This design was run with a modified .lib file in place of the original IHP SG13G2 PDK's. Gate delays, capacitances and power were changed (see the excerpt below), so these are not the results of the original IHP SG13G2. The PDK's .lef, .gds and wire RC files are unchanged.

--- src/rtl/phy_pkg.sv ---
// Shared PHY link definitions: symbol geometry, idle/comma symbol and TX FSM encoding.
package phy_pkg;
  localparam int SYM_W     = 8;
  localparam int BIT_CNT_W = 3;

  localparam logic [SYM_W-1:0] IDLE_SYM = 8'hBC;

  typedef enum logic {
    TX_INIT   = 1'b0,
    TX_ACTIVE = 1'b1
  } tx_state_t;
endpackage

--- src/rtl/par_to_serial_tx.sv ---
// Parallel-to-serial PHY transmitter: 8b symbols out MSB first at 32f, BC start-up train, idle fill.
// Optional macro TX_BC_GUARD_EN flags accepted data bytes that collide with the idle symbol.
module par_to_serial_tx #(
  parameter int                          N_BC_INIT = 8,
  parameter logic [phy_pkg::SYM_W-1:0]   IDLE_SYM  = phy_pkg::IDLE_SYM
) (
  input  logic                        clk_32f,
  input  logic                        reset_L,
  input  logic [phy_pkg::SYM_W-1:0]   data_in,
  input  logic                        valid_in,
  output logic                        ready_out,
  output logic                        data_out,
  output logic                        active,
  output logic                        bc_err
);
  import phy_pkg::*;

  localparam int BC_CNT_W = $clog2(N_BC_INIT + 1);

  logic [BIT_CNT_W-1:0] bit_cnt;
  logic [SYM_W-1:0]     shift_reg;
  logic [SYM_W-1:0]     next_sym;
  logic [BC_CNT_W-1:0]  bc_cnt;
  tx_state_t            state, state_nxt;
  logic                 load;
  logic                 last_bc;

  assign load     = (bit_cnt == BIT_CNT_W'(SYM_W - 1));
  assign last_bc  = (bc_cnt == BC_CNT_W'(N_BC_INIT - 1));
  assign data_out = shift_reg[SYM_W-1];

  // FSM state register
  always_ff @(posedge clk_32f or negedge reset_L) begin
    if (!reset_L) state <= TX_INIT;
    else          state <= state_nxt;
  end

  // next state, handshake and symbol selection
  always_comb begin
    state_nxt = state;
    next_sym  = IDLE_SYM;
    ready_out = 1'b0;
    case (state)
      TX_INIT: begin
        if (load && last_bc) state_nxt = TX_ACTIVE;
      end
      TX_ACTIVE: begin
        ready_out = load;
        if (load && valid_in) next_sym = data_in;
      end
      default: state_nxt = TX_INIT;
    endcase
  end

  always_ff @(posedge clk_32f or negedge reset_L) begin
    if (!reset_L) begin
      bit_cnt   <= '0;
      shift_reg <= '0;
      bc_cnt    <= '0;
      active    <= 1'b0;
    end else begin
      bit_cnt   <= bit_cnt + BIT_CNT_W'(1);
      shift_reg <= load ? next_sym : {shift_reg[SYM_W-2:0], 1'b0};
      if (load && state == TX_INIT) bc_cnt <= bc_cnt + BC_CNT_W'(1);
      // sticky until reset; rises on the edge that loads the last train symbol
      if (state_nxt == TX_ACTIVE) active <= 1'b1;
    end
  end

`ifdef TX_BC_GUARD_EN
  logic bc_hit;
  assign bc_hit = (state == TX_ACTIVE) && load && valid_in && (data_in == IDLE_SYM);

  always_ff @(posedge clk_32f or negedge reset_L) begin
    if (!reset_L) bc_err <= 1'b0;
    else          bc_err <= bc_hit;
  end
`else
  assign bc_err = 1'b0;
`endif

endmodule

--- config.mk ---
export PLATFORM = ihp-sg13g2
export DESIGN_NAME = par_to_serial_tx
export DESIGN_NICKNAME = d
export VERILOG_FILES = /design/src/rtl/phy_pkg.sv /design/src/rtl/par_to_serial_tx.sv
export SDC_FILE = /design/constraint.sdc
export NUM_CORES = 1
export LEC_CHECK = 0
export ABC_CLOCK_PERIOD_IN_PS = 1830
export BUFFER_PORTS_ARGS = -buffer_cell sg13g2_buf_2
export CAP_MARGIN = 10
export CORE_AREA = 24 24 87 90
export DETAILED_ROUTE_END_ITERATION = 10
export DIE_AREA = 0 0 111 114
export LIB_FILES = /design/modified/sg13g2_stdcell_typ_1p20V_25C.lib
export SETUP_SLACK_MARGIN = 0.5
export SLEW_MARGIN = 20
export SYNTH_ARGS = -nofsm -noshare
export SYNTH_HDL_FRONTEND = slang
export SYNTH_SLANG_ARGS = --single-unit
--- constraint.sdc ---
create_clock -name clk_32f -period 1.83 [get_ports clk_32f]
set_input_delay 0.366 -clock clk_32f [delete_from_list [all_inputs] [get_ports clk_32f]]
set_output_delay 0.366 -clock clk_32f [all_outputs]
set_load 0.05 [all_outputs]
--- ihp-sg13g2_excerpts/config.mk ---
# From ihp-sg13g2/config.mk (excerpt)
# The design's config.mk overrides what is set with ?=.
export DONT_USE_CELLS += \
sg13g2_lgcp_1 \
sg13g2_sighold \
sg13g2_slgcp_1 \
sg13g2_dfrbp_2
export CORE_MARGIN ?= 17.5
export PLACE_DENSITY ?= 0.65
export MIN_ROUTING_LAYER    ?= Metal2
export MAX_ROUTING_LAYER    ?= Metal5
--- ihp-sg13g2_excerpts/tech.lef ---
# From ihp-sg13g2/lef/sg13g2_tech.lef (excerpt)
LAYER Metal2
  TYPE ROUTING ;
  DIRECTION VERTICAL ;
  PITCH 0.48 ;
  WIDTH 0.20 ;
END Metal2
LAYER Metal3
  TYPE ROUTING ;
  DIRECTION HORIZONTAL ;
  PITCH 0.42 ;
  WIDTH 0.20 ;
END Metal3
LAYER Metal4
  TYPE ROUTING ;
  DIRECTION VERTICAL ;
  PITCH 0.48 ;
  WIDTH 0.20 ;
END Metal4
LAYER Metal5
  TYPE ROUTING ;
  DIRECTION HORIZONTAL ;
  PITCH 0.42 ;
  WIDTH 0.20 ;
END Metal5
# From ihp-sg13g2/lef/sg13g2_stdcell.lef (excerpt)
SITE CoreSite
  CLASS CORE ;
  SIZE 0.48 BY 3.78 ;
END CoreSite
--- ihp-sg13g2_excerpts/setRC.tcl ---
# From ihp-sg13g2/setRC.tcl (excerpt)
# Resistance in kohm and capacitance in pF, per um of wire. Final timing uses extracted values instead.
set_layer_rc -layer Metal2 -resistance 2.53519E-03 -capacitance 1.69121E-04
set_layer_rc -layer Metal3 -resistance 1.54329E-03 -capacitance 1.82832E-04
set_layer_rc -layer Metal4 -resistance 6.31424E-04 -capacitance 1.66454E-04
set_layer_rc -layer Metal5 -resistance 6.84051E-04 -capacitance 8.57431E-05
set_wire_rc -signal -resistance 2.07259E-03 -capacitance 1.73072E-04
set_wire_rc -clock -resistance 2.48603E-03 -capacitance 1.44812E-04
--- ihp-sg13g2_excerpts/modified/cells.lib ---
/* modified .lib (not the original values) */
/* An excerpt, not the whole library; the values are the modified ones that the flow read. It holds,
   for a selection of cell families, the type with the most instances after synthesis of run 1. It
   also covers part of the worst setup path after synthesis of run 1. Some of that path's arcs have
   their delay table, with only the index points near the path's slews and loads. The other tables
   are samples, cut to their first index points. Other cells, attributes and tables are omitted. */
/* /design/modified/sg13g2_stdcell_typ_1p20V_25C.lib (modified) */
library (sg13g2_stdcell_typ_1p20V_25C) {
  delay_model : table_lookup;
  capacitive_load_unit (1,pf);
  leakage_power_unit : "1pW";
  time_unit : "1ns";
  voltage_unit : "1V";
  input_threshold_pct_fall : 50;
  input_threshold_pct_rise : 50;
  nom_voltage : 1.2;
  output_threshold_pct_fall : 50;
  output_threshold_pct_rise : 50;
  slew_lower_threshold_pct_fall : 20;
  slew_lower_threshold_pct_rise : 20;
  slew_upper_threshold_pct_fall : 80;
  slew_upper_threshold_pct_rise : 80;
  power_lut_template (POWER_7x7ds1) {
    variable_1 : input_transition_time;
    variable_2 : total_output_net_capacitance;
  }
  lu_table_template (TIMING_DELAY_7x7ds1) {
    variable_1 : input_net_transition;
    variable_2 : total_output_net_capacitance;
  }
  power_lut_template (passive_POWER_7x1ds1) {
    variable_1 : input_transition_time;
  }
  cell (sg13g2_a21oi_1) {
    area : 9.072;
    cell_leakage_power : 62.9624;
    pin (Y) {
      direction : "output";
      function : "!((A1*A2)+B1)";
      max_capacitance : 0.3;
      timing () {
        related_pin : "A1";
        timing_sense : negative_unate;
        timing_type : combinational;
        cell_rise (TIMING_DELAY_7x7ds1) {
          index_1 ("0.0186, 0.0966, 0.174");
          index_2 ("0.001, 0.0234");
          values ( \
            "0.0455029, 0.173342", \
            "0.0704684, 0.204827", \
            "0.0841345, 0.231298" \
          );
        }
      }
    }
    pin (A1) {
      direction : "input";
      capacitance : 0.00235086;
    }
    pin (A2) {
      direction : "input";
      capacitance : 0.0023786;
    }
    pin (B1) {
      direction : "input";
      capacitance : 0.00224507;
    }
  }
  cell (sg13g2_buf_2) {
    area : 9.072;
    pin (X) {
      direction : "output";
      function : "A";
      max_capacitance : 0.6;
      timing () {
        related_pin : "A";
        timing_sense : positive_unate;
        timing_type : combinational;
        cell_fall (TIMING_DELAY_7x7ds1) {
          index_1 ("0.0966, 0.174");
          index_2 ("0.001, 0.0468, 0.078");
          values ( \
            "0.0856493, 0.140931, 0.171927", \
            "0.10664, 0.163598, 0.194729" \
          );
        }
      }
    }
    pin (A) {
      direction : "input";
      capacitance : 0.00227876;
    }
  }
  cell (sg13g2_buf_4) {
    area : 14.5152;
    cell_leakage_power : 209.159;
    pin (X) {
      direction : "output";
      function : "A";
      max_capacitance : 1.2;
    }
    pin (A) {
      direction : "input";
      capacitance : 0.00322087;
    }
  }
  cell (sg13g2_dfrbpq_1) {
    area : 48.9888;
    cell_leakage_power : 367.572;
    pin (Q) {
      direction : "output";
      function : "IQ";
      max_capacitance : 0.3;
      timing () {
        related_pin : "CLK";
        timing_sense : non_unate;
        timing_type : rising_edge;
        cell_rise (TIMING_DELAY_7x7ds1) {
          index_1 ("0.0186, 0.0966");
          index_2 ("0.001, 0.0234, 0.039");
          values ( \
            "0.200079, 0.283592, 0.339036", \
            "0.24817, 0.332419, 0.388012" \
          );
        }
      }
    }
    pin (CLK) {
      direction : "input";
      capacitance : 0.00285277;
      internal_power () {
        rise_power (passive_POWER_7x1ds1) {
          index_1 ("0.0186, 0.0966, 0.174");
          values ( \
            "0.0210994, 0.0203616, 0.020412" \
          );
        }
      }
    }
    pin (D) {
      direction : "input";
      capacitance : 0.00146221;
    }
    pin (RESET_B) {
      direction : "input";
      capacitance : 0.00523926;
    }
    ff (IQ,IQN) {
      clear : "RESET_B'";
      clocked_on : "CLK";
      next_state : "D";
    }
  }
  cell (sg13g2_inv_1) {
    area : 5.4432;
    cell_leakage_power : 39.062;
    pin (Y) {
      direction : "output";
      function : "!(A)";
      max_capacitance : 0.3;
      timing () {
        related_pin : "A";
        timing_sense : negative_unate;
        timing_type : combinational;
        cell_rise (TIMING_DELAY_7x7ds1) {
          index_1 ("0.0186, 0.0966");
          index_2 ("0.001, 0.0234, 0.039");
          values ( \
            "0.0240607, 0.0993294, 0.14992", \
            "0.0466051, 0.149033, 0.20164" \
          );
        }
      }
    }
    pin (A) {
      direction : "input";
      capacitance : 0.00306817;
    }
  }
  cell (sg13g2_nand2_1) {
    area : 7.2576;
    cell_leakage_power : 30.0609;
    pin (Y) {
      direction : "output";
      function : "!(A*B)";
      max_capacitance : 0.3;
    }
    pin (A) {
      direction : "input";
      capacitance : 0.00279935;
    }
    pin (B) {
      direction : "input";
      capacitance : 0.00288878;
    }
  }
  cell (sg13g2_nand3_1) {
    area : 9.072;
    pin (Y) {
      direction : "output";
      function : "!(A*B*C)";
      max_capacitance : 0.3;
      timing () {
        related_pin : "B";
        timing_sense : negative_unate;
        timing_type : combinational;
        cell_fall (TIMING_DELAY_7x7ds1) {
          index_1 ("0.0186, 0.0966");
          index_2 ("0.001, 0.0234");
          values ( \
            "0.0629115, 0.222599", \
            "0.0935751, 0.263217" \
          );
        }
      }
    }
    pin (A) {
      direction : "input";
      capacitance : 0.00279338;
    }
    pin (B) {
      direction : "input";
      capacitance : 0.00291921;
    }
    pin (C) {
      direction : "input";
      capacitance : 0.00288979;
    }
  }
  cell (sg13g2_nor2_1) {
    area : 7.2576;
    pin (Y) {
      direction : "output";
      function : "!(A+B)";
      max_capacitance : 0.3;
      timing () {
        related_pin : "B";
        timing_sense : negative_unate;
        timing_type : combinational;
        cell_rise (TIMING_DELAY_7x7ds1) {
          index_1 ("0.0186, 0.0966, 0.174");
          index_2 ("0.0234, 0.039, 0.0648, 0.108");
          values ( \
            "0.157811, 0.242498, 0.381812, 0.615172", \
            "0.190997, 0.275778, 0.415629, 0.649381", \
            "0.222262, 0.308253, 0.448037, 0.681729" \
          );
        }
      }
    }
    pin (A) {
      direction : "input";
      capacitance : 0.00291905;
    }
    pin (B) {
      direction : "input";
      capacitance : 0.0028023;
    }
  }
  cell (sg13g2_nor3_1) {
    area : 9.072;
    cell_leakage_power : 48.4929;
    pin (Y) {
      direction : "output";
      function : "!(A+B+C)";
      max_capacitance : 0.3;
      internal_power () {
        related_pin : "C";
        rise_power (POWER_7x7ds1) {
          index_1 ("0.0186, 0.0966, 0.174");
          index_2 ("0.001, 0.0234");
          values ( \
            "0.00577538, 0.00641067", \
            "0.00551292, 0.00599357", \
            "0.00574189, 0.00588515" \
          );
        }
      }
    }
    pin (A) {
      direction : "input";
      capacitance : 0.00289054;
    }
    pin (B) {
      direction : "input";
      capacitance : 0.00290137;
    }
    pin (C) {
      direction : "input";
      capacitance : 0.00278281;
    }
  }
  cell (sg13g2_o21ai_1) {
    area : 9.072;
    cell_leakage_power : 48.1232;
    pin (Y) {
      direction : "output";
      function : "!((A1+A2)*B1)";
      max_capacitance : 0.3;
      timing () {
        related_pin : "A1";
        timing_sense : negative_unate;
        timing_type : combinational;
        cell_rise (TIMING_DELAY_7x7ds1) {
          index_1 ("0.0186, 0.0966");
          index_2 ("0.001, 0.0234");
          values ( \
            "0.0815466, 0.272825", \
            "0.116325, 0.312359" \
          );
        }
      }
    }
    pin (A1) {
      direction : "input";
      capacitance : 0.00323669;
    }
    pin (A2) {
      direction : "input";
      capacitance : 0.00320698;
    }
    pin (B1) {
      direction : "input";
      capacitance : 0.00308124;
    }
  }
  cell (sg13g2_or3_1) {
    area : 12.7008;
    cell_leakage_power : 58.523;
    pin (X) {
      direction : "output";
      function : "(A+B+C)";
      max_capacitance : 0.3;
      timing () {
        related_pin : "A";
        timing_sense : positive_unate;
        timing_type : combinational;
        cell_rise (TIMING_DELAY_7x7ds1) {
          index_1 ("0.0186, 0.0966, 0.174");
          index_2 ("0.001, 0.0234");
          values ( \
            "0.0574552, 0.117655", \
            "0.0938434, 0.154395", \
            "0.118583, 0.180106" \
          );
        }
      }
    }
    pin (A) {
      direction : "input";
      capacitance : 0.00228292;
    }
    pin (B) {
      direction : "input";
      capacitance : 0.00222431;
    }
    pin (C) {
      direction : "input";
      capacitance : 0.00211471;
    }
  }
  cell (sg13g2_tielo) {
    area : 7.2576;
    cell_leakage_power : 27.1886;
    pin (L_LO) {
      direction : "output";
      function : "0";
    }
  }
  cell (sg13g2_xor2_1) {
    area : 14.5152;
    cell_leakage_power : 118.283;
    pin (X) {
      direction : "output";
      function : "(A^B)";
      max_capacitance : 0.3;
      timing () {
        related_pin : "A";
        timing_sense : non_unate;
        timing_type : combinational;
        cell_rise (TIMING_DELAY_7x7ds1) {
          index_1 ("0.0186, 0.0966");
          index_2 ("0.001, 0.0234");
          values ( \
            "0.0387593, 0.12584", \
            "0.0576441, 0.147686" \
          );
        }
      }
      internal_power () {
        related_pin : "B";
        rise_power (POWER_7x7ds1) {
          index_1 ("0.0186, 0.0966, 0.174");
          index_2 ("0.001, 0.0234");
          values ( \
            "0.0108355, 0.010197", \
            "0.00977285, 0.0096882", \
            "0.00953551, 0.0095678" \
          );
        }
      }
    }
    pin (A) {
      direction : "input";
      capacitance : 0.0042515;
    }
    pin (B) {
      direction : "input";
      capacitance : 0.00380035;
    }
  }
}
(results with the modified .lib)
; Yosys cells after proc, flatten, opt, wreduce, memory -nomap -nowiden
; Index checks and enable logic that the tools add are counted.
[word_totals]
register_bits = 17
out_inout_bits = 4
word_cells = 19
[op_classes]
n_bitwise = 1
add_sub_neg = 2
eq_ne = 2
muxes = 6
n_reduce_logical = 3
[ops]
columns = operator, count
row1 = $mux 8, 3
row2 = $add 4x1->4 const B, 1
row3 = $eq 4x3->1 const B, 1
row4 = $add 3x1->3 const B, 1
row5 = $eq 3x3->1 const B, 1
row6 = $logic_and 1x1->1, 3
row7 = $mux 1, 3
row8 = $not 1->1, 1

; Longest topological paths before layout
; Gate-level depths: netlist of run 1.
[logic_depth]
word_depth = 5
ltp_mapped = 4
depth_no_buf = 3

; Worst setup path before layout of run 1
; Ideal clock, no wire load.
[synth_timing]
path_type = register to output
from = reg bit_cnt[0]
to = out ready_out
slack_ps = 653
t_required_ps = 1464
path_buffers = 1
t_arrival_ps = 811
stages_incl_launch_ff = 4
cell_sequence = dfrbpq_1 nand3_1 buf_2 nor2_1
[synth_via]
elab_chain_cells = 2
[synth_rtl]
columns = element, line_no
row1 = from (decl), par_to_serial_tx.sv:20  ; logic [BIT_CNT_W-1:0] bit_cnt;
row2 = from (signal assigned), par_to_serial_tx.sv:62  ; bit_cnt <= bit_cnt + BIT_CNT_W'(1);
row3 = $eq 3x3->1, par_to_serial_tx.sv:28  ; assign load = (bit_cnt == BIT_CNT_W'(SYM_W - 1));
row4 = $mux 1, par_to_serial_tx.sv:43  ; case (state)
row5 = to (decl), par_to_serial_tx.sv:11  ; output logic ready_out,
; No other way between the ends.

; Final worst setup path of run 1
; Ends and elaborated chain as after synthesis.

; Cells and area after synthesis of run 1, for the excerpt's cell types
[synth_cells_by_type]
columns = cell, count, area_um2
row1 = dfrbpq_1, 17, 832.8
row2 = inv_1, 9, 49.0
row3 = nor3_1, 7, 63.5
row4 = a21oi_1, 5, 45.4
row5 = nand2_1, 5, 36.3
row6 = xor2_1, 4, 58.1
row7 = nand3_1, 4, 36.3
row8 = buf_4, 2, 29.0
row9 = o21ai_1, 2, 18.1
row10 = nor2_1, 2, 14.5
row11 = or3_1, 1, 12.7
row12 = buf_2, 1, 9.1
row13 = tielo, 1, 7.3
row14 = other types (4), 7, 94.3
row15 = all cells, 67, 1306.4

; Slew, load and delay along the worst setup path after synthesis of run 1
; Ideal clock, no wire load.
[synth_path_start]
path_type = register to output
launch_clock_arrival_ns = 0.0000
[synth_path_arcs]
columns = cell, arc, edge_in_out, input_slew_ns, fanout, load_pF, arc_delay_ns, t_out_ns
row1 = dfrbpq_1, CLK to Q, rise to rise, 0.0000, 4, 0.0130, 0.2333, 0.2333
row2 = nand3_1, B to Y, rise to fall, 0.0810, 3, 0.0082, 0.1416, 0.3749
row3 = buf_2, A to X, fall to fall, 0.1151, 10, 0.0264, 0.1215, 0.4964
row4 = nor2_1, B to Y, fall to rise, 0.0481, 1, 0.0500, 0.3146, 0.8110
[synth_capture]
t_arrival_ns = 0.8110
t_required_ns = 1.4640
slack_ns = 0.6530

(results with the modified .lib)
==> results of run 1 <==
[per-layer routing]
layer	vias to the layer above	routed length, µm
Metal1	271	-
Metal2	186	1070
Metal3	0	786
Metal4	0	0
Metal5	-	0
[per-stage QoR]
step	utilization	power, mW	setup slack [ns]	cells
after CTS	0.392	1.12	0.649	91
after global placement	0.376	0.948	0.786	83
after floorplan	-	0.933	0.653	67
final	0.392	1.12	0.680	91
after detailed placement	0.376	0.949	0.773	83
after global routing	0.392	1.14	0.579	91
[placed cells by master (no fill, tap or decap)]
cell      count
a21oi_1       5
nand3_1       4
nor3_2        3
inv_1        12
or3_1         1
tielo         1
or2_1         1
nor3_1        7
nor2_1        2
buf_1         7
buf_2        18
dfrbpq_1     17
xor2_1        4
nand2_1       5
o21ai_1       2
xnor2_1       2
[report_power, final]
part / switching [mW] / internal, mW
sequential: 0 / 0.918
clock: 0.0820 / 0.100
combinational: 0.00852 / 0.0104
total: 0.0905 / 1.03
[worst max-delay path, delay by kind of cell (launching register included)]
kind	cells	cell delay, ns
buffers and inverters	1	0.14
and+or+nand+nor	2	0.21
DFF	1	0.27
[synthesized netlist by cell type, types with 2 or more instances]
cell | count | area, µm²
xnor2_1 | 2 | 29.0
inv_1 | 9 | 49.0
nor2_1 | 2 | 14.5
o21ai_1 | 2 | 18.1
nor3_1 | 7 | 63.5
buf_4 | 2 | 29.0
dfrbpq_1 | 17 | 833
xor2_1 | 4 | 58.1
nand3_1 | 4 | 36.3
nor3_2 | 3 | 49.0
nand2_1 | 5 | 36.3
a21oi_1 | 5 | 45.4
[cell families (layout without fill, tap and decap cells)]
group | count (synthesis) | in the layout | share of synthesized area
compound gates | 7 | 7 | 0.0486
flops | 17 | 17 | 0.638
simple gates | 23 | 23 | 0.169
other cells | 1 | 1 | 0.00556
buf+inv | 13 | 37 | 0.0722
xor+xnor | 6 | 6 | 0.0667
[cell type report]
class | instances | area [µm²]
flip-flops and latches | 17 | 833
multi-input cells | 36 | 372
repair buffers | 20 | 169
clock buffers | 5 | 45.4
tie cells | 1 | 7.26
clock inverters | 3 | 16.3
fillers | 248 | 2310
inverters | 9 | 49.0
[path summary, 6_finish.rpt]
kind / from / to / slack (ns) / depth (start not counted)
setup / recovery: bit_cnt[0] / ready_out / 0.68 / 3
hold reg to reg: bc_cnt[2] / bc_cnt[2] / 0.31 / 1
min in group asynchronous: reset_L / bc_cnt[1] / 0.44 / 1
hold / removal: bc_cnt[2] / bc_cnt[2] / 0.31 / 1
max in group asynchronous: reset_L / shift_reg[1] / 0.96 / 3
setup reg to reg: bit_cnt[0] / active / 0.76 / 5
==> results.toml, run 1 <==
[sta]
skew_ns = 0.00533
tightest_slew_ns = 0.176
finalSetupTns_ns = 0
fin_hold_ws_ns = 0.315
slew_headroom = 0.930
finalSetupViolations = 0
rsz0062_at_grt = "false"
fin_crit_ns = 1.15
drv_fanout = 0
fmaxAchievable_ghz = 0.870
slew_violations = 0
post-route-period-util = 0.628
hold_viol = 0

[cts]
cts_buffers = 5
cts_hold_buf = 0
htreeDepth = 2
clock_latency_ns = 0.16
clk_path_buf_depth = 2
postCtsSetupBuffers = 0
cts_root_buffer = "buf_2"
path_clk_slew_ns = 0.05
cts-resized-gates = 0
cts_tree = "done"
clock-sinks = 17

[floorplanning]
dieArea_um2 = 12700
die_x_um = 111
n_tap_cell = 0
row_count = 16
pin_count = 15
start_util = 0.344
die_y_um = 114
core_area_um2 = 3800

[placement]
port_buffers = 13
dp_hpwl_um = 1510
post_dp_cell_area_um2 = 1430
place.gp.congestion = 0.477

[synth]
ys.flop_type = "dfrbpq_1"
synthCells = 67
synthesis.nets = 78
synth_area_um2 = 1310
yosys_warnings = 1
synth.avg_cell_area_um2 = 19.5
seq_area_frac_synth = 0.638
ys_ff_latch = 17
synthDistinctLibCells = 17

[drt]
firstDrtPassIters = 3
drt_wl_total_um = 1850
wl_per_cell_um = 20.4
post_drt_via_cell_ratio = 5.02
detail-route-antenna-nets = 0
vias = 457
drcViolationCount = 0
initialDrtViolationCount = 22

[power_and_ir_drop]
ir_drop_mv = 3.66
p_leak_nw = 72.7
cellPowerDensity_nw_per_um2 = 750

[global_routing]
use_metal3 = 0.0358
metal4_usage = 0
grt_first_pass_wirelength_um = 2820
grt_pass1_vias = 488
grt-ovfl-total = 0
antenna_found_initial = 0
grt_max_degree = 9
grt_usage = 0.0221
grt_busiest_layer = "Metal2"
use_metal2 = 0.0551

[status]
outcome = "completed"

[setup_path]
cp-start-kind = "register"
critical_path.cell_chain = "nand3_1, nor2_1, buf_2"
arrival_ns = 0.78
critPathKind = "register to primary output"
end_kind = "primary output"
crit_slowest_cell = "dfrbpq_1"
cp_max_fo = 4
required_ns = 1.46
cp_slowest_stage_delay_ns = 0.27

[final_layout]
syn_to_final_growth_pct = 14.2
num-nets-final = 101
fin_area_um2 = 1490
largest_reg_flops = 8
drive_above_1_share = 0.231
n_antenna_cell = 0

[hold_path]
hold_class = "register to register"

[flow_run]
maxCapViolations = 0
Note: power is estimated with default switching activity, not from simulation.
==> run 2, diff against run 1 <==
--- a/config.mk
+++ b/config.mk
@@ -5,7 +5,7 @@
 export SDC_FILE = /design/constraint.sdc
 export NUM_CORES = 1
 export LEC_CHECK = 0
-export ABC_CLOCK_PERIOD_IN_PS = 1830
+export ABC_CLOCK_PERIOD_IN_PS = 1130
 export BUFFER_PORTS_ARGS = -buffer_cell sg13g2_buf_2
 export CAP_MARGIN = 10
 export CORE_AREA = 24 24 87 90
==> constraint.sdc (replaced) <==
create_clock -name clk_32f -period 1.13 [get_ports clk_32f]
set_input_delay 0.226 -clock clk_32f [delete_from_list [all_inputs] [get_ports clk_32f]]
set_output_delay 0.226 -clock clk_32f [all_outputs]
set_load 0.05 [all_outputs]
(results with the modified .lib)
==> run 2 against run 1 <==
Net effect: register-to-register slack got worse by 0.51 ns; critical endpoint unchanged; critical path depth unchanged; final cell count increased by 5.5%; routed wire length increased by 10%; global-route usage increased by 0.34 points; flip-flop and latch count unchanged; core utilization increased by 3.8 points; clock skew decreased by 0.0025 ns; design area increased by 9.6%; critical path type unchanged; non-clock buffer count increased by 5; largest power group unchanged; clock power increased by 62%; clock-buffer cell count unchanged.
==> results.toml, run 2 (synthesized netlist as in run 1, its figures left out) <==
[power_and_ir_drop]
cellPowerDensity_nw_per_um2 = 1110
p_leak_nw = 71.4
ir_drop_mv = 6.61

[setup_path]
regToRegStartpoint = "bit_cnt[1]"
arrival_ns = 0.70
cp_max_fo = 2
required_ns = 0.90
cp-start-kind = "register"
end_kind = "primary output"
rrSetupSlack_ns = 0.25
critPathKind = "register to primary output"
crit_path_end = "ready_out"
crit_path_start = "bit_cnt[1]"
worstRegToRegCells = 5
rr_endpoint = "active"

[final_layout]
seq_area_um2 = 840
largest_reg_flops = 8
final_common_cell = "buf_2"
num-nets-final = 106
final_cell_mix = "buf_2 (18), dfrbpq_1 (13), inv_1 (12), nor3_2 (9), buf_1 (9)"
final.fill_count = 227
multi_input_area_um2 = 423
drive_above_1_share = 0.375
n_antenna_cell = 0
syn_to_final_growth_pct = 25.1

[floorplanning]
start_util = 0.344
dieArea_um2 = 12700
die_x_um = 111
pin_count = 15
row_count = 16
die_y_um = 114
n_tap_cell = 0
core_area_um2 = 3800

[sta]
tightest_slew_ns = 0.197
fmaxAchievable_ghz = 1.08
drv_fanout = 0
rsz0062_at_grt = "true"
setup_ws_ns = 0.204
hold_viol = 0
finalSetupViolations = 0
finalSetupTns_ns = 0
slew_violations = 0
fin_crit_ns = 0.926
post-route-period-util = 0.819
slew_headroom = 0.921
skew_ns = 0.00285

[drt]
post_drt_via_cell_ratio = 4.93
wl_per_cell_um = 21.2
dr_wl_metal3_um = 777
drt_wl_total_um = 2040
wl_metal2_um = 1240
dr_wl_metal4_um = 21
drcViolationCount = 0
vias = 473
top_layer = "Metal4"
detail-route-antenna-nets = 0
firstDrtPassIters = 4
initialDrtViolationCount = 26

[cts]
cts_root_buffer = "buf_2"
cts_tree = "done"
clock_latency_ns = 0.16
cts_hold_buf = 0
path_clk_slew_ns = 0.05
clock-sinks = 17
htreeDepth = 2
cts_buffers = 5
clk_path_buf_depth = 2

[placement]
port_buffers = 13
dp_hpwl_um = 1530
dp_slack_ns = 0.173
place.gp.congestion = 0.478

[global_routing]
grt_pass1_vias = 526
grt_max_degree = 9
grt_usage = 0.0255
antenna_found_initial = 0
grt_first_pass_wirelength_um = 3270
grt-ovfl-total = 0

[flow_run]
maxCapViolations = 0

[hold_path]
whs_path_depth = 3
hold_class = "primary input to register"
min-delay-start = "data_in[0]"

[status]
outcome = "completed"
-- run 2: cell types whose count changed in the layout (fill, tap and decap cells not counted) --
cell,before,now
dfrbpq_2,0,4
buf_8,0,3
nor3_2,3,9
nor3_1,7,1
buf_1,7,9
nor2_2,0,1
dfrbpq_1,17,13
nor2_1,2,1
nand2_2,0,1
nand2_1,5,4
-- run 2: critical path: stages (launching register included) --
cell and delay (ns):
dfrbpq_2 0.25, nand3_1 0.13, nor2_2 0.09, buf_8 0.08
-- run 2: metal layers --
layer	global-route usage	vias to the layer above
Metal1	-	281
Metal2	0.0671	190
Metal3	0.0386	2
Metal4	0	0
Metal5	0	-
-- run 2: cell type report --
type                    count  area share
flip-flops and latches     17       0.514
inverters                   9      0.0300
clock buffers               5      0.0277
multi-input cells          36       0.259
tie cells                   1     0.00444
repair buffers             25       0.155
clock inverters             3     0.00999
-- run 2: power by group --
| group | internal [mW] | switching [mW] | total, mW |
|---|---|---|---|
| Combinational | 0.0168 | 0.0148 | 0.0316 |
| Clock | 0.162 | 0.133 | 0.295 |
| Sequential | 1.49 | 0 | 1.49 |
-- run 2: timing repair --
action / CTS / global route
gates resized for setup: 12 / 1
setup endpoints to repair: 17 / 18
setup buffers: 3 / 2
gates cloned: 0 / 0
pin swaps: 2 / 2
-- run 2: how the worst min path moves through the flow --
stage                         to  slack [ns]
CTS                 shift_reg[0]        0.21
global route        shift_reg[0]        0.22
detailed placement     bc_cnt[3]        0.30
finish              shift_reg[0]        0.22
global placement       bc_cnt[2]        0.30
floorplan              bc_cnt[2]        0.29
-- run 2: metrics by stage --
stage               total power [mW]  hold slack (ns)   util  area (µm²)  instances
finish                          1.82            0.218  0.430        1630         96
global route                    1.86            0.219  0.430        1630         96
CTS                             1.82            0.215  0.426        1620         94
detailed placement              1.54            0.305  0.388        1480         83
global placement                1.54            0.300  0.388        1480         83
floorplan                       1.51            0.288      -        1350         67
==> run 3, diff against run 2 <==
--- a/config.mk
+++ b/config.mk
@@ -5,7 +5,8 @@
 export SDC_FILE = /design/constraint.sdc
 export NUM_CORES = 1
 export LEC_CHECK = 0
-export ABC_CLOCK_PERIOD_IN_PS = 1130
+export ABC_AREA = 1
+export ABC_CLOCK_PERIOD_IN_PS = 800
 export BUFFER_PORTS_ARGS = -buffer_cell sg13g2_buf_2
 export CAP_MARGIN = 10
 export CORE_AREA = 24 24 87 90
==> constraint.sdc (replaced) <==
create_clock -name clk_32f -period 0.8 [get_ports clk_32f]
set_input_delay 0.16 -clock clk_32f [delete_from_list [all_inputs] [get_ports clk_32f]]
set_output_delay 0.16 -clock clk_32f [all_outputs]
set_load 0.05 [all_outputs]
(results with the modified .lib)
==> run 3 against run 2 <==
Net effect: the run now ends with setup timing unresolved; core utilization rose by 6.0 points; critical path depth grew 1; sequential power is 42% higher; clock-buffer cell count unchanged; via count grew 18%; combinational power is 140% higher; die area unchanged; setup slack worse by 0.32 ns; largest cell class unchanged; highest routed layer unchanged.
==> results.toml, run 3 <==
[global_routing]
use_metal2 = 0.0717
grt_busiest_layer = "Metal2"
grt_first_pass_wirelength_um = 3660
grt-ovfl-total = 0
grt_usage = 0.0287
grt_pass1_vias = 613
use_metal3 = 0.0463
antenna_found_initial = 0
grt_max_degree = 8
metal4_usage = 0

[setup_path]
cp-start-kind = "register"
arrival_ns = 0.76
crit_buf_inv = 2
cp_max_fo = 2
worstRegToRegCells = 7
end_kind = "primary output"
cp_slowest_stage_delay_ns = 0.25
critPathKind = "register to primary output"
regToRegStartpoint = "bit_cnt[1]"
crit_slowest_cell = "dfrbpq_2"
critical_path.cell_chain = "buf_2, nand2_2, nor3_2, buf_8"
rrSetupSlack_ns = -0.11
crit_family = "flip-flops"
required_ns = 0.64
rr_endpoint = "bc_cnt[0]"

[sta]
slew_violations = 0
fmaxAchievable_ghz = 1.09
slew_headroom = 0.948
hold_viol = 0
finalSetupViolations = 15
fin_crit_ns = 0.920
drv_fanout = 0
skew_ns = 0.00576
post-route-period-util = 1.15
setup_ws_ns = -0.120
tightest_slew_ns = 0.131
rsz0062_at_grt = "true"

[drt]
firstDrtPassIters = 3
initialDrtViolationCount = 17
vias = 559
drt_wl_total_um = 2360
post_drt_via_cell_ratio = 4.74
drcViolationCount = 0
detail-route-antenna-nets = 0
wl_per_cell_um = 20.0

[final_layout]
largest_reg_flops = 8
syn_to_final_growth_pct = 44.5
final_cell_mix = "buf_2 (24), buf_1 (15), dfrbpq_1 (13), inv_1 (12), nor2_1 (7)"
final_common_cell = "buf_2"
num-nets-final = 128
finalCoreUtilization = 0.490
drive_above_1_share = 0.449
stdcell_count = 118
n_antenna_cell = 0

[hold_path]
whs_path_depth = 2
whs_endpoint = "shift_reg[0]"
min-delay-start = "data_in[0]"
hold_class = "primary input to register"

[synth]
ys.flop_type = "dfrbpq_1"
synthCells = 71
synth.avg_cell_area_um2 = 18.1
synthTopCellsByCount = "dfrbpq_1 (17), inv_1 (12), nor2_1 (10), nand2_1 (7), a21oi_1 (6)"
yosys_warnings = 1
synth_area_um2 = 1290
seq_area_frac_synth = 0.646
synthesis.nets = 82
yosysTopAreaCell = "dfrbpq_1"
synth.area.top_cells = "dfrbpq_1 (65%), nor2_1 (5.6%), xnor2_1 (5.6%)"
synth_top_area_share = 0.646
synthDistinctLibCells = 17
ys_ff_latch = 17
yosysMostFrequentCell = "dfrbpq_1"

[cts]
cts_buffers = 5
htreeDepth = 2
clock-sinks = 17
path_clk_slew_ns = 0.05
clk_path_buf_depth = 2
cts_tree = "done"
clock_latency_ns = 0.16
cts_root_buffer = "buf_2"

[power_and_ir_drop]
p_leak_nw = 65.5
cellPowerDensity_nw_per_um2 = 1400
ir_drop_mv = 7.51

[status]
outcome = "finished with violations"
violations = "setup timing"

[flow_run]
maxCapViolations = 0

[floorplanning]
n_tap_cell = 0
core_area_um2 = 3800
start_util = 0.339
die_y_um = 114
dieArea_um2 = 12700
pin_count = 15
die_x_um = 111
row_count = 16

[placement]
dp_slack_ns = -0.0660
place.gp.congestion = 0.507
port_buffers = 13
place_inst = 99
dp_hpwl_um = 1720
-- run 3: power by group --
part           internal [mW]  total [mW]  switching, mW
Clock                  0.229       0.431          0.202
Sequential              2.11        2.11              0
Combinational         0.0520      0.0764         0.0244
Total                   2.39        2.61          0.226
-- run 3: logic make-up after synthesis --
group           after synthesis  share of synthesized area
compound gates                6                     0.0423
xor+xnor                      6                     0.0676
buf+inv                      13                     0.0563
flops                        17                      0.646
other cells                   1                    0.00563
simple gates                 28                      0.182
-- run 3: final cells by class --
| class | count | area [µm²] |
|---|---|---|
| flip-flops and latches | 17 | 840 |
| clock buffers | 5 | 45.4 |
| inverters | 12 | 70.8 |
| multi-input cells | 40 | 437 |
| repair buffers | 40 | 445 |
| clock inverters | 3 | 16.3 |
| tie cells | 1 | 7.26 |
| fillers | 235 | 1940 |
-- run 3: what timing repair did --
item	CTS	global route
pin swaps	6	10
hold buffers	0	0
setup endpoints to repair	34	20
gates resized for setup	21	14
setup buffers	7	4
-- run 3: stage by stage --
| stage | hold slack (ns) | instance area [µm²] | power, mW | TNS (ns) |
|---|---|---|---|---|
| final | 0.165 | 1860 | 2.61 | -1.21 |
| after global routing | 0.146 | 1860 | 2.67 | -2.16 |
| after CTS | 0.155 | 1780 | 2.62 | -1.27 |
| after detailed placement | 0.323 | 1540 | 2.18 | -0.609 |
| after global placement | 0.308 | 1540 | 2.18 | -0.544 |
| after floorplan | 0.273 | 1310 | 2.14 | -0.421 |
-- run 3: how the worst max path moves through the flow --
stage / startpoint / end / slack [ns] / cells after the start
final: bit_cnt[1] / ready_out / -0.12 / 4
after global routing: bit_cnt[1] / ready_out / -0.19 / 4
after CTS: bit_cnt[1] / ready_out / -0.12 / 4
after detailed placement: bit_cnt[0] / bc_cnt[2] / -0.07 / 6
after global placement: bit_cnt[0] / bc_cnt[2] / -0.06 / 6
after floorplan: bit_cnt[1] / shift_reg[1] / -0.20 / 4
-- run 3: routing by layer --
| layer | up-vias | routed length (µm) |
|---|---|---|
| Metal4 | 0 | 3 |
| Metal3 | 2 | 962 |
| Metal5 | - | 0 |
| Metal2 | 237 | 1390 |
| Metal1 | 320 | - |
